## src/rtl/snn_inference_ctrl.sv

```systemverilog
// Sequencing controller for the colour-classification spiking layer.
// Clears the neurons, runs the encoder, counts output spikes per class and picks the winner.
module snn_inference_ctrl #(
    parameter int N_CLASSES = 3,
    parameter int T_STEPS   = 64,
    parameter int PIPE_LAT  = 6,
    parameter int CNT_W     = 8
) (
    input  logic                                                 clk,
    input  logic                                                 reset,
    input  logic                                                 start,
    input  logic                                                 abort,
    input  logic [N_CLASSES-1:0]                                 spike_in,
    output logic                                                 busy,
    output logic                                                 enc_en,
    output logic [N_CLASSES-1:0]                                 neuron_reset,
    output logic [15:0]                                          timestep,
    output logic                                                 done,
    output logic [$clog2(N_CLASSES > 1 ? N_CLASSES : 2)-1:0]     class_out,
    output logic                                                 no_spike,
    output logic [N_CLASSES*CNT_W-1:0]                           spike_cnt
);

    localparam int CLS_W = $clog2(N_CLASSES > 1 ? N_CLASSES : 2);
    localparam logic [15:0] TS_LAST = 16'(T_STEPS - 1);
    localparam logic [3:0]  DR_LAST = 4'(PIPE_LAT - 1);

    typedef enum logic [2:0] {
        S_IDLE,
        S_CLEAR,
        S_RUN,
        S_DRAIN,
        S_DECIDE,
        S_DONE
    } state_t;

    state_t             state_q, state_d;
    logic [15:0]        ts_q, ts_d;
    logic [3:0]         drain_q, drain_d;
    logic [CNT_W-1:0]   cnt_q [N_CLASSES];
    logic [CNT_W-1:0]   cnt_d [N_CLASSES];
    logic [CLS_W-1:0]   cls_q, cls_d;
    logic               nospk_q, nospk_d;
    logic [CLS_W-1:0]   best_idx;
    logic [CNT_W-1:0]   best_val;
    logic               any_spk;
    logic               counting;

    function automatic logic [CNT_W-1:0] sat_inc(input logic [CNT_W-1:0] v);
        return (&v) ? v : v + CNT_W'(1);
    endfunction

    always_comb begin
        state_d = state_q;
        ts_d    = ts_q;
        drain_d = drain_q;
        case (state_q)
            S_IDLE:   if (start) state_d = S_CLEAR;
            S_CLEAR: begin
                ts_d    = '0;
                drain_d = '0;
                state_d = S_RUN;
            end
            S_RUN: begin
                if (ts_q == TS_LAST) begin
                    drain_d = '0;
                    state_d = S_DRAIN;
                end else begin
                    ts_d = ts_q + 16'd1;
                end
            end
            S_DRAIN: begin
                if (drain_q == DR_LAST) state_d = S_DECIDE;
                else                    drain_d = drain_q + 4'd1;
            end
            S_DECIDE: state_d = S_DONE;
            S_DONE:   state_d = S_IDLE;
            default:  state_d = S_IDLE;
        endcase
        if (abort && (state_q == S_CLEAR || state_q == S_RUN ||
                      state_q == S_DRAIN || state_q == S_DECIDE)) begin
            state_d = S_IDLE;
        end
    end

    // Strict '>' keeps the lowest index on ties.
    always_comb begin
        best_idx = '0;
        best_val = cnt_q[0];
        any_spk  = 1'b0;
        for (int i = 0; i < N_CLASSES; i++) begin
            if (cnt_q[i] != '0) any_spk = 1'b1;
            if (cnt_q[i] > best_val) begin
                best_val = cnt_q[i];
                best_idx = CLS_W'(i);
            end
        end
    end

    assign counting = (state_q == S_RUN) || (state_q == S_DRAIN);

    always_comb begin
        cls_d   = cls_q;
        nospk_d = nospk_q;
        for (int i = 0; i < N_CLASSES; i++) begin
            cnt_d[i] = cnt_q[i];
            if (state_q == S_CLEAR)          cnt_d[i] = '0;
            else if (counting && spike_in[i]) cnt_d[i] = sat_inc(cnt_q[i]);
        end
        if (state_q == S_CLEAR) begin
            cls_d   = '0;
            nospk_d = 1'b0;
        end else if (state_q == S_DECIDE && !abort) begin
            cls_d   = any_spk ? best_idx : '0;
            nospk_d = !any_spk;
        end
    end

    always_ff @(posedge clk or posedge reset) begin
        if (reset) begin
            state_q <= S_IDLE;
            ts_q    <= '0;
            drain_q <= '0;
            cls_q   <= '0;
            nospk_q <= 1'b0;
            for (int i = 0; i < N_CLASSES; i++) cnt_q[i] <= '0;
        end else begin
            state_q <= state_d;
            ts_q    <= ts_d;
            drain_q <= drain_d;
            cls_q   <= cls_d;
            nospk_q <= nospk_d;
            for (int i = 0; i < N_CLASSES; i++) cnt_q[i] <= cnt_d[i];
        end
    end

    // Outputs decode only registered state, never an input.
    assign busy         = (state_q != S_IDLE);
    assign enc_en       = (state_q == S_RUN);
    assign neuron_reset = {N_CLASSES{(state_q == S_IDLE) || (state_q == S_CLEAR)}};
    assign timestep     = ts_q;
    assign done         = (state_q == S_DONE);
    assign class_out    = cls_q;
    assign no_spike     = nospk_q;

    for (genvar g = 0; g < N_CLASSES; g++) begin : g_cnt
        assign spike_cnt[g*CNT_W +: CNT_W] = cnt_q[g];
    end

endmodule

```

## config.mk

```make
export PLATFORM = asap7
export DESIGN_NAME = snn_inference_ctrl
export DESIGN_NICKNAME = d
export VERILOG_FILES = /design/src/rtl/snn_inference_ctrl.sv
export SDC_FILE = /design/constraint.sdc
export NUM_CORES = 1
export LEC_CHECK = 0
export CAP_MARGIN = 20
export CORE_UTILIZATION = 58
export CORNER = TC
export CTS_CLUSTER_SIZE = 12
export DETAILED_ROUTE_END_ITERATION = 8
export DONT_BUFFER_PORTS = 1
export PLACE_DENSITY = 0.76
export SYNTH_ARGS = -nofsm -noshare
export SYNTH_HDL_FRONTEND = slang
export SYNTH_SLANG_ARGS = --single-unit
```

## constraint.sdc

```tcl
# times in ps, capacitances in fF
create_clock -name clk -period 370 [get_ports clk]
set_input_delay 18.5 -clock clk [delete_from_list [all_inputs] [get_ports clk]]
set_output_delay 18.5 -clock clk [all_outputs]
set_load 1 [all_outputs]
```

==> reports/results.tsv, run 1 <==
stage	metric	value	unit
placement	dp_cells	614	
pwr	pwr-share-clk	9.9	%
synth	ys.flop_type	DFFASRHQNx1	
synth	ys_seq_area_share	33.1	%
placement	dp_slack	-18.8	ps
clock_tree	clkSinkCount	50	
pwr	power_frac_comb	72.9	%
clock_tree	cts_buffers	5	
pwr	internal_power	441	uW
sta	hold_viol_final	0	
synth	synth_warnings	1	
setup_path	reg2reg_to	class_out[0]	
placement	gp_congestion	0.579	
die	top_level_ports	56	
setup_path	critPathBufInv	1	
detailed_routing	wl_m3	674	um
setup_path	max_stage_delay	76	ps
synth	synth-async-reset-ratio	100	%
setup_path	crit_type	reg -> reg	
setup_path	critPathSlowestCell	DFFASRHQNx1	
finish	drive_gt1_share	39.5	%
detailed_routing	vias_per_cell	7.24	
flow_run	maxCapViolCount	0	
finish	final_cells	641	
pwr	ir_drop	5.75	mV
hold_path	hp-class	in -> async	
finish	fin_nets	575	
setup_path	crit_fanout	4	
status	status	finished with violations	
clock_tree	cts_max_path_buffers	2	
synth	synth-seq-cells	50	
setup_path	startpoint_type	flop	
placement	hpwl	961	um
pwr	switchingPower	352	uW
die	core	96.1	um^2
synth	netlist_top_cells_count	53 x INVx1, 50 x DFFASRHQNx1, 30 x NAND2x1, 26 x AND3x1	
global_routing	grt_overflow_total	0	
sta	drv_slew	0	
synth	synth_top_area_cell	DFFASRHQNx1	
pwr	p_seq_share	17.2	%
sta	tightest_slew	221	ps
setup_path	r2r_slack	-17	ps
detailed_routing	drt_wl_total	1.25	mm
clock_tree	clkTransAtPathRegs	47	ps
clock_tree	h-tree-depth	2	
global_routing	grt_pass1_vias	4241	
finish	area_growth_syn_to_layout	20.3	%
pwr	swShare	44.4	%
detailed_routing	wl_m2	388	um
detailed_routing	drc	0	
detailed_routing	wl_m4	158	um
setup_path	worstPathArrival	431	ps
sta	fin_skew	6.87	ps
global_routing	grt_max_degree	51	
setup_path	critPathRequiredTime	413	ps
sta	setup_viol	2	
pwr	total_power	793	uW
die	fp.dieH	11.9	um
status	violations	negative setup slack	
global_routing	groute.usage.overall	11.0	%
sta	final.period_utilization	105	%
finish	final_area	68.9	um^2
die	start_util	59.7	%
synth	syn_area	57.3	um^2
placement	post_dp_cell_area	66.6	um^2
detailed_routing	first_iter_violations	116	
detailed_routing	first_pass_iters	4	
sta	slew_headroom	30.9	%
setup_path	r2r_cells	10	
setup_path	critPathTopFamily	compound AO/OA/AOI/OAI gates	
sta	timing.final.ws_setup	-17.4	ps
clock_tree	cts_root_buf	BUFx2	
synth	synth_top_area_share	33.1	%
synth	netlist_instances	440	
die	row_count	36	
synth	synth.area.top_cells	DFFASRHQNx1 33%, XNOR2x2 4.8%, NAND2x1 4.6%	
setup_path	critPathCaptureType	flop	
sta	max_freq	2.58	GHz
global_routing	grt_first_pass_wirelength	2.02	mm
detailed_routing	wire_per_inst	1.95	um
die	die_x	11.9	um
detailed_routing	num_vias	4643	
placement	portBuffers	0	
detailed_routing	ant_nets	0	
pwr	leakage	0.0653	uW
finish	diodes	0	
pwr	powerDensity	11500	nW/um^2
synth	syn_area_per_cell	0.130	um^2
synth	yosysMostFrequentCell	INVx1	
synth	synth_cell_type_count	40	
setup_path	r2r-start	spike_cnt[3]	
die	die_area	143	um^2
clock_tree	cts_tree	built	
sta	grt_setup_unrepaired	true	
clock_tree	clk_latency	59	ps
setup_path	worstPathCellList	XOR2x2 > OR4x1 > BUFx3 > OA21x2 > AO33x2 > AO221x1 > OAI22x1 > NOR2x1 > OA211x2 > OAI21x1	
sta	fin_crit	387	ps
-- routing by layer --
metal  track usage (%)  vias to the layer above  part of all wire, %
M2                23.5                     2530                   31
M7                   0                        -                    0
M3                25.0                      345                   54
M1                   -                     1731                    -
M5                1.73                        0                  2.1
M4                2.85                       37                   13
M6                   0                        0                    0
-- cell families (layout without fill, tap and decap cells) --
group	count (synthesis)	count (layout)	synth area share, %
AO/OA/AOI/OAI	98	98	21.0
XOR/XNOR	27	27	7.58
adder cells (fa/ha/maj)	3	3	0.687
buffers and inverters	93	173	9.82
flip-flops	50	50	33.1
other	1	50	0.0763
AND/OR/NAND/NOR	168	168	27.7
-- power by group through the flow --
stage	Combinational, uW	Clock, uW	Sequential, uW
after floorplan	465	0	138
after global placement	546	0	140
after detailed placement	553	0	141
after CTS	569	78.5	137
after global routing	599	82.3	138
final	578	78.5	136
-- metrics by stage --
step / utilization (%) / TNS, ps / hold WS [ps]
after floorplan: - / -43.4 / 33.1
after global placement: 69.4 / -23.8 / 33.5
after detailed placement: 69.4 / -36.1 / 34.6
after CTS: 71.5 / -37.5 / 1.19
after global routing: 71.8 / -54.9 / 1.81
final: 71.8 / -34.0 / 1.96
-- worst max path at each step --
stage,startpoint,end,slack (ps),cells after the start
floorplan,spike_cnt[6],class_out[0],-15,12
global placement,spike_cnt[14],class_out[1],-12,10
detailed placement,spike_cnt[14],class_out[0],-19,10
CTS,spike_cnt[3],class_out[1],-19,10
global route,spike_cnt[3],class_out[0],-26,10
finish,spike_cnt[3],class_out[0],-17,10
-- sequential cells by signal, indices dropped and copies added (netlist names) --
name,flops
no_spike,1
state_q,3
spike_cnt,24
timestep,16
drain_q,4
class_out,2
-- final cells by class --
class,instances,area (um^2)
sequential,50,19.0
timing repair buffer,110,9.74
inverter,55,2.51
multi-input combinational,296,32.8
tie,50,2.19
fill,492,27.1
tap,72,2.10
clock inverter,2,0.146
clock buffer,6,0.539
-- cell usage in the layout, fill, tap and decap left out, types with 4 or more instances in the layout --
master / Yosys / layout
OR4x1: 13 / 13
AO221x1: 9 / 9
AOI21x1: 6 / 6
BUFx3: 16 / 90
DFFASRHQNx1: 50 / 50
NOR3x1: 9 / 9
OA211x2: 8 / 8
AND2x2: 24 / 24
NOR2x1: 16 / 16
INVx1: 53 / 51
NAND2x1: 30 / 29
TIEHIx1: 1 / 50
AO32x1: 4 / 4
XOR2x2: 9 / 9
BUFx6f: 2 / 5
AO22x1: 4 / 4
AO21x1: 19 / 19
BUFx2: 19 / 19
AO33x2: 8 / 8
OR2x2: 9 / 9
AND4x1: 11 / 10
XNOR2x2: 17 / 17
OA21x2: 17 / 17
OAI21x1: 9 / 9
AOI211x1: 6 / 6
OR3x1: 24 / 24
AND3x1: 26 / 26
-- timing repair --
item | 4_1_cts | 5_1_grt
endpoints found under the setup margin | 3 | 4
endpoints found under the hold margin | 59 | 0
pin swaps | 7 | 9
resized for setup | 0 | 5
hold buffers | 14 | 0
setup buffers | 4 | 1
No activity file was read; power rests on OpenSTA's default activity.
==> run 2: changes to the inputs <==
--- a/config.mk
+++ b/config.mk
@@ -6,12 +6,12 @@
 export NUM_CORES = 1
 export LEC_CHECK = 0
 export CAP_MARGIN = 20
-export CORE_UTILIZATION = 58
+export CORE_UTILIZATION = 29
 export CORNER = TC
 export CTS_CLUSTER_SIZE = 12
 export DETAILED_ROUTE_END_ITERATION = 8
 export DONT_BUFFER_PORTS = 1
-export PLACE_DENSITY = 0.76
+export PLACE_DENSITY = 0.43
 export SYNTH_ARGS = -nofsm -noshare
 export SYNTH_HDL_FRONTEND = slang
 export SYNTH_SLANG_ARGS = --single-unit
==> reports/results.tsv, run 2 (synthesis results as in run 1) <==
stage	metric	value	unit
setup_path	reg2reg_to	class_out[1]	
finish	final_common_cell	BUFx3	
sta	max_freq	2.57	GHz
finish	largest_reg_flops	24	
detailed_routing	first_iter_violations	88	
sta	slew_headroom	28.3	%
flow_run	maxCapViolCount	0	
pwr	switchingPower	355	uW
finish	diodes	0	
setup_path	crit_fanout	4	
detailed_routing	vias_per_cell	6.74	
pwr	p_seq_share	16.5	%
sta	setup_viol	2	
sta	grt_setup_unrepaired	true	
pwr	swShare	42.8	%
setup_path	r2r_slack	-18	ps
setup_path	critPathRequiredTime	418	ps
clock_tree	clk_latency	60	ps
die	die_x	16.1	um
sta	hold_viol_final	0	
detailed_routing	drc	0	
hold_path	min_to	state_q[1]	
setup_path	startpoint	spike_cnt[15]	
pwr	ir_drop	4.26	mV
pwr	internal_power	474	uW
pwr	powerDensity	11800	nW/um^2
finish	final_area	70.3	um^2
sta	final.period_utilization	105	%
detailed_routing	drt_wl_total	1.45	mm
setup_path	crit_type	reg -> reg	
status	violations	negative setup slack	
die	core	193	um^2
setup_path	critPathCaptureType	flop	
finish	fin_nets	575	
setup_path	worstPathArrival	437	ps
pwr	power_frac_comb	71.5	%
clock_tree	cts_tree	built	
clock_tree	clkSinkCount	50	
clock_tree	cts_max_path_buffers	2	
pwr	pwr-share-clk	12.0	%
setup_path	r2r_cells	10	
placement	hpwl	1.12	mm
hold_path	hp-class	in -> reg	
finish	final_util	36.5	%
detailed_routing	first_pass_iters	4	
global_routing	grt_first_pass_wirelength	2.21	mm
setup_path	startpoint_type	flop	
global_routing	grt_pass1_vias	4094	
clock_tree	cts_root_buf	BUFx4	
setup_path	r2r-start	spike_cnt[15]	
detailed_routing	num_vias	4522	
placement	gp_congestion	0.574	
clock_tree	h-tree-depth	2	
die	row_count	51	
die	fp.dieH	16.1	um
die	top_level_ports	56	
detailed_routing	ant_nets	0	
sta	fin_crit	388	ps
clock_tree	cts_buffers	5	
hold_path	min-delay-start	abort	
pwr	leakage	0.0665	uW
finish	layout_common_cells	92 x BUFx3, 51 x INVx1, 50 x DFFASRHQNx1, 50 x TIEHIx1, 29 x NAND2x1	
sta	timing.final.ws_setup	-18.5	ps
hold_path	holdPathStages	4	
finish	nFillCells	996	
global_routing	groute.usage.overall	6.70	%
finish	drive_gt1_share	39.9	%
sta	drv_slew	0	
global_routing	grt_max_degree	51	
sta	fin_skew	4.39	ps
finish	area_growth_syn_to_layout	22.7	%
sta	tightest_slew	229	ps
clock_tree	clkTransAtPathRegs	29	ps
status	status	finished with violations	
die	start_util	29.8	%
die	die_area	258	um^2
placement	portBuffers	0	
detailed_routing	wire_per_inst	2.15	um
global_routing	grt_overflow_total	0	
placement	post_dp_cell_area	67.9	um^2
-- run 2: cell types whose count changed in the layout (fill, tap and decap cells not counted), sizes merged --
| cell | before | now |
|---|---|---|
| BUF | 116 | 117 |
| INV | 57 | 56 |
-- run 2: repair_timing --
item,CTS,global route
endpoints found under the hold margin,59,0
setup buffers,1,6
gates resized for setup,3,2
pin swaps,11,7
endpoints found under the setup margin,3,6
gates cloned,0,0
hold buffers,10,0
-- run 2: layer usage --
metal	track usage (%)	share of wire [%]	routed length (um)	vias up
M7	0	0	0	-
M6	0	0	0	0
M2	15.0	39	566	2535
M5	1.48	2.2	32	0
M3	13.6	50	718	219
M4	2.56	8.9	128	38
M1	-	-	-	1730
-- run 2: power groups by stage --
stage / clock network [uW] / registers, uW / logic (uW)
global route: 107 / 138 / 622
global placement: 0 / 140 / 578
floorplan: 0 / 138 / 465
detailed placement: 0 / 140 / 579
finish: 99.9 / 137 / 593
CTS: 104 / 137 / 593
-- run 2: worst max-delay path by stage --
| stage | slack (ps) | end |
|---|---|---|
| after floorplan | -15 | class_out[0] |
| after global placement | -20 | class_out[1] |
| after detailed placement | -22 | class_out[1] |
| after CTS | -21 | class_out[1] |
| after global routing | -26 | class_out[1] |
| final | -18 | class_out[1] |
-- run 2: worst max-delay path, cell delays in order, from the launching register on --
cell and delay (ps):
DFFASRHQNx1 77, XOR2x2 36, OR4x1 51, BUFx3 29, OA21x2 24, AO33x2 37, AO221x1 31, OA211x2 32
AND4x2 22, AOI21x1 12, OA21x2 22
-- run 2: stage by stage --
stage | setup WS (ps) | cells | total power, uW | hold WS [ps] | TNS [ps]
floorplan | -14.7 | 489 | 603 | 33.1 | -43.4
global placement | -20.4 | 646 | 718 | 33.7 | -40.1
detailed placement | -22.5 | 646 | 719 | 34.3 | -41.0
CTS | -21.2 | 665 | 834 | 0.775 | -37.2
global route | -25.7 | 671 | 867 | 1.13 | -60.0
finish | -18.5 | 671 | 829 | 2.37 | -32.5
-- run 2: final cells by class --
cell class / count / area (um^2) / area share, %
timing repair buffer: 110 / 9.91 / 14.1
sequential: 50 / 19.0 / 27.0
inverter: 55 / 2.51 / 3.57
multi-input combinational: 296 / 32.8 / 46.7
tie: 50 / 2.19 / 3.11
clock buffer: 7 / 0.889 / 1.26
tap: 102 / 2.97 / 4.23
clock inverter: 1 / 0.0875 / 0.124
==> run 3: changes to the inputs <==
--- a/config.mk
+++ b/config.mk
@@ -6,6 +6,7 @@
 export NUM_CORES = 1
 export LEC_CHECK = 0
 export CAP_MARGIN = 20
+export CORE_MARGIN = 1.5
 export CORE_UTILIZATION = 29
 export CORNER = TC
 export CTS_CLUSTER_SIZE = 12
==> reports/results.tsv, run 3 (synthesis results as in run 1) <==
stage	metric	value	unit
placement	dp_cells	645	
setup_path	r2r_slack	-26	ps
pwr	pwr-share-clk	12.0	%
die	core	193	um^2
finish	diodes	0	
global_routing	grt_max_degree	51	
flow_run	maxCapViolCount	0	
pwr	internal_power	464	uW
setup_path	r2r_cells	10	
die	top_level_ports	56	
sta	tightest_slew	228	ps
detailed_routing	first_pass_iters	3	
detailed_routing	ant_nets	0	
finish	fin_nets	571	
hold_path	hp-class	in -> reg	
status	violations	negative setup slack	
sta	holdWs	3.00	ps
die	die_x	17.1	um
sta	hold_viol_final	0	
setup_path	startpoint	spike_cnt[3]	
pwr	switchingPower	360	uW
placement	hpwl	1.20	mm
clock_tree	cts_root_buf	BUFx4	
die	fp.dieH	17.1	um
die	row_count	51	
status	status	finished with violations	
global_routing	grt_first_pass_wirelength	2.32	mm
setup_path	startpoint_type	flop	
sta	final.period_utilization	107	%
global_routing	groute.usage.overall	6.39	%
detailed_routing	first_iter_violations	86	
detailed_routing	num_vias	4622	
sta	fin_crit	396	ps
detailed_routing	wl_m3	755	um
setup_path	crit_type	reg -> reg	
sta	drv_slew	0	
die	start_util	29.7	%
finish	final_cells	667	
die	die_area	291	um^2
detailed_routing	wl_m2	596	um
setup_path	reg2reg_to	class_out[1]	
sta	grt_setup_unrepaired	true	
clock_tree	cts_buffers	5	
clock_tree	cts_max_path_buffers	2	
clock_tree	cts_tree	built	
global_routing	grt_overflow_total	0	
finish	final_common_cell	BUFx3	
setup_path	crit_fanout	11	
pwr	swShare	43.7	%
detailed_routing	drc	0	
clock_tree	clk_latency	61	ps
clock_tree	clkSinkCount	50	
detailed_routing	drt_wl_total	1.53	mm
finish	nFillCells	997	
setup_path	critPathRequiredTime	415	ps
pwr	power_frac_comb	71.4	%
clock_tree	h-tree-depth	2	
setup_path	r2r-start	spike_cnt[3]	
finish	drive_gt1_share	39.3	%
finish	final-seq-area	19.0	um^2
detailed_routing	vias_per_cell	6.93	
finish	multi_input_area	32.8	um^2
setup_path	crit_end	class_out[1]	
global_routing	grt_pass1_vias	4277	
placement	gp_congestion	0.617	
pwr	p_seq_share	16.5	%
pwr	ir_drop	3.66	mV
sta	timing.final.ws_setup	-26.1	ps
setup_path	worstPathArrival	441	ps
sta	slew_headroom	28.9	%
finish	largest_reg_flops	24	
detailed_routing	wl_m4	129	um
pwr	powerDensity	11800	nW/um^2
finish	area_growth_syn_to_layout	22.0	%
pwr	leakage	0.0657	uW
finish	layout_common_cells	85 x BUFx3, 50 x INVx1, 50 x DFFASRHQNx1, 50 x TIEHIx1, 29 x NAND2x1	
placement	portBuffers	0	
sta	max_freq	2.52	GHz
sta	setup_viol	2	
clock_tree	clkTransAtPathRegs	29	ps
sta	fin_skew	4.16	ps
detailed_routing	wire_per_inst	2.29	um
setup_path	critPathCaptureType	flop	
-- run 3: cell types whose count changed in the layout (fill, tap and decap cells not counted) --
cell / previous run / this run
BUFx3: 92 / 85
BUFx8: 1 / 2
BUFx6f: 7 / 8
AO32x2: 1 / 0
BUFx10: 1 / 0
INVx2: 2 / 3
INVx1: 51 / 50
BUFx2: 10 / 12
INVx5: 0 / 1
AO32x1: 3 / 4
AND4x1: 10 / 11
AND4x2: 1 / 0
INVx4: 2 / 1
-- run 3: layout make-up --
class / instances / area share [%]
well taps: 102 / 4.25
flip-flops and latches: 50 / 27.1
multi-input cells: 296 / 46.8
clock inverters: 1 / 0.146
repair buffers: 106 / 13.7
inverters: 55 / 3.60
clock buffers: 7 / 1.23
tie cells: 50 / 3.13
-- run 3: timing repair --
item,CTS,global route
endpoints found under the hold margin,59,0
resized for setup,5,2
hold buffers,12,0
setup buffers,1,1
pin swaps,6,7
setup endpoints to repair,3,5
-- run 3: through the flow --
| step | cell area, um^2 | power, uW | worst slack, ps | util [%] | TNS [ps] |
|---|---|---|---|---|---|
| after floorplan | 59.7 | 603 | -14.7 | - | -43.4 |
| after CTS | 69.8 | 826 | -21.8 | 36.1 | -40.9 |
| after global placement | 67.7 | 711 | -15.8 | 35.0 | -31.5 |
| after global routing | 70.0 | 859 | -32.0 | 36.2 | -64.3 |
| final | 70.0 | 824 | -26.1 | 36.2 | -45.1 |
| after detailed placement | 67.7 | 712 | -19.6 | 35.0 | -39.1 |
-- run 3: worst min-delay path by stage --
stage,start,end,slack [ps],cells after the start
finish,spike_in[1],spike_cnt[15],3,4
global route,abort,state_q[1],1,4
CTS,abort,state_q[1],0.2,4
detailed placement,abort,state_q[0],35,2
global placement,abort,state_q[0],34,2
floorplan,abort,state_q[0],33,2
-- run 3: per-layer routing --
layer	global-route usage (%)	part of all wire, %	vias to the layer above
M7	0	0	-
M6	0	0	0
M5	1.61	2.9	0
M4	2.16	8.5	49
M3	13.3	49	237
M2	13.9	39	2614
M1	-	-	1722
-- run 3: critical path, stage by stage, from the launching register on --
cell and delay (ps):
DFFASRHQNx1 71, BUFx3 38, AO22x1 32, AO32x1 42, BUFx3 33, AO33x2 39, AO221x1 36, OA22x2 29
AND4x1 23, AOI21x1 14, OA21x2 23
-- run 3: power groups by stage --
stage	logic [uW]	clock network [uW]	registers, uW
after floorplan	465	0	138
after global placement	571	0	140
after detailed placement	572	0	140
after CTS	587	102	136
after global routing	615	106	137
final	589	99.2	136
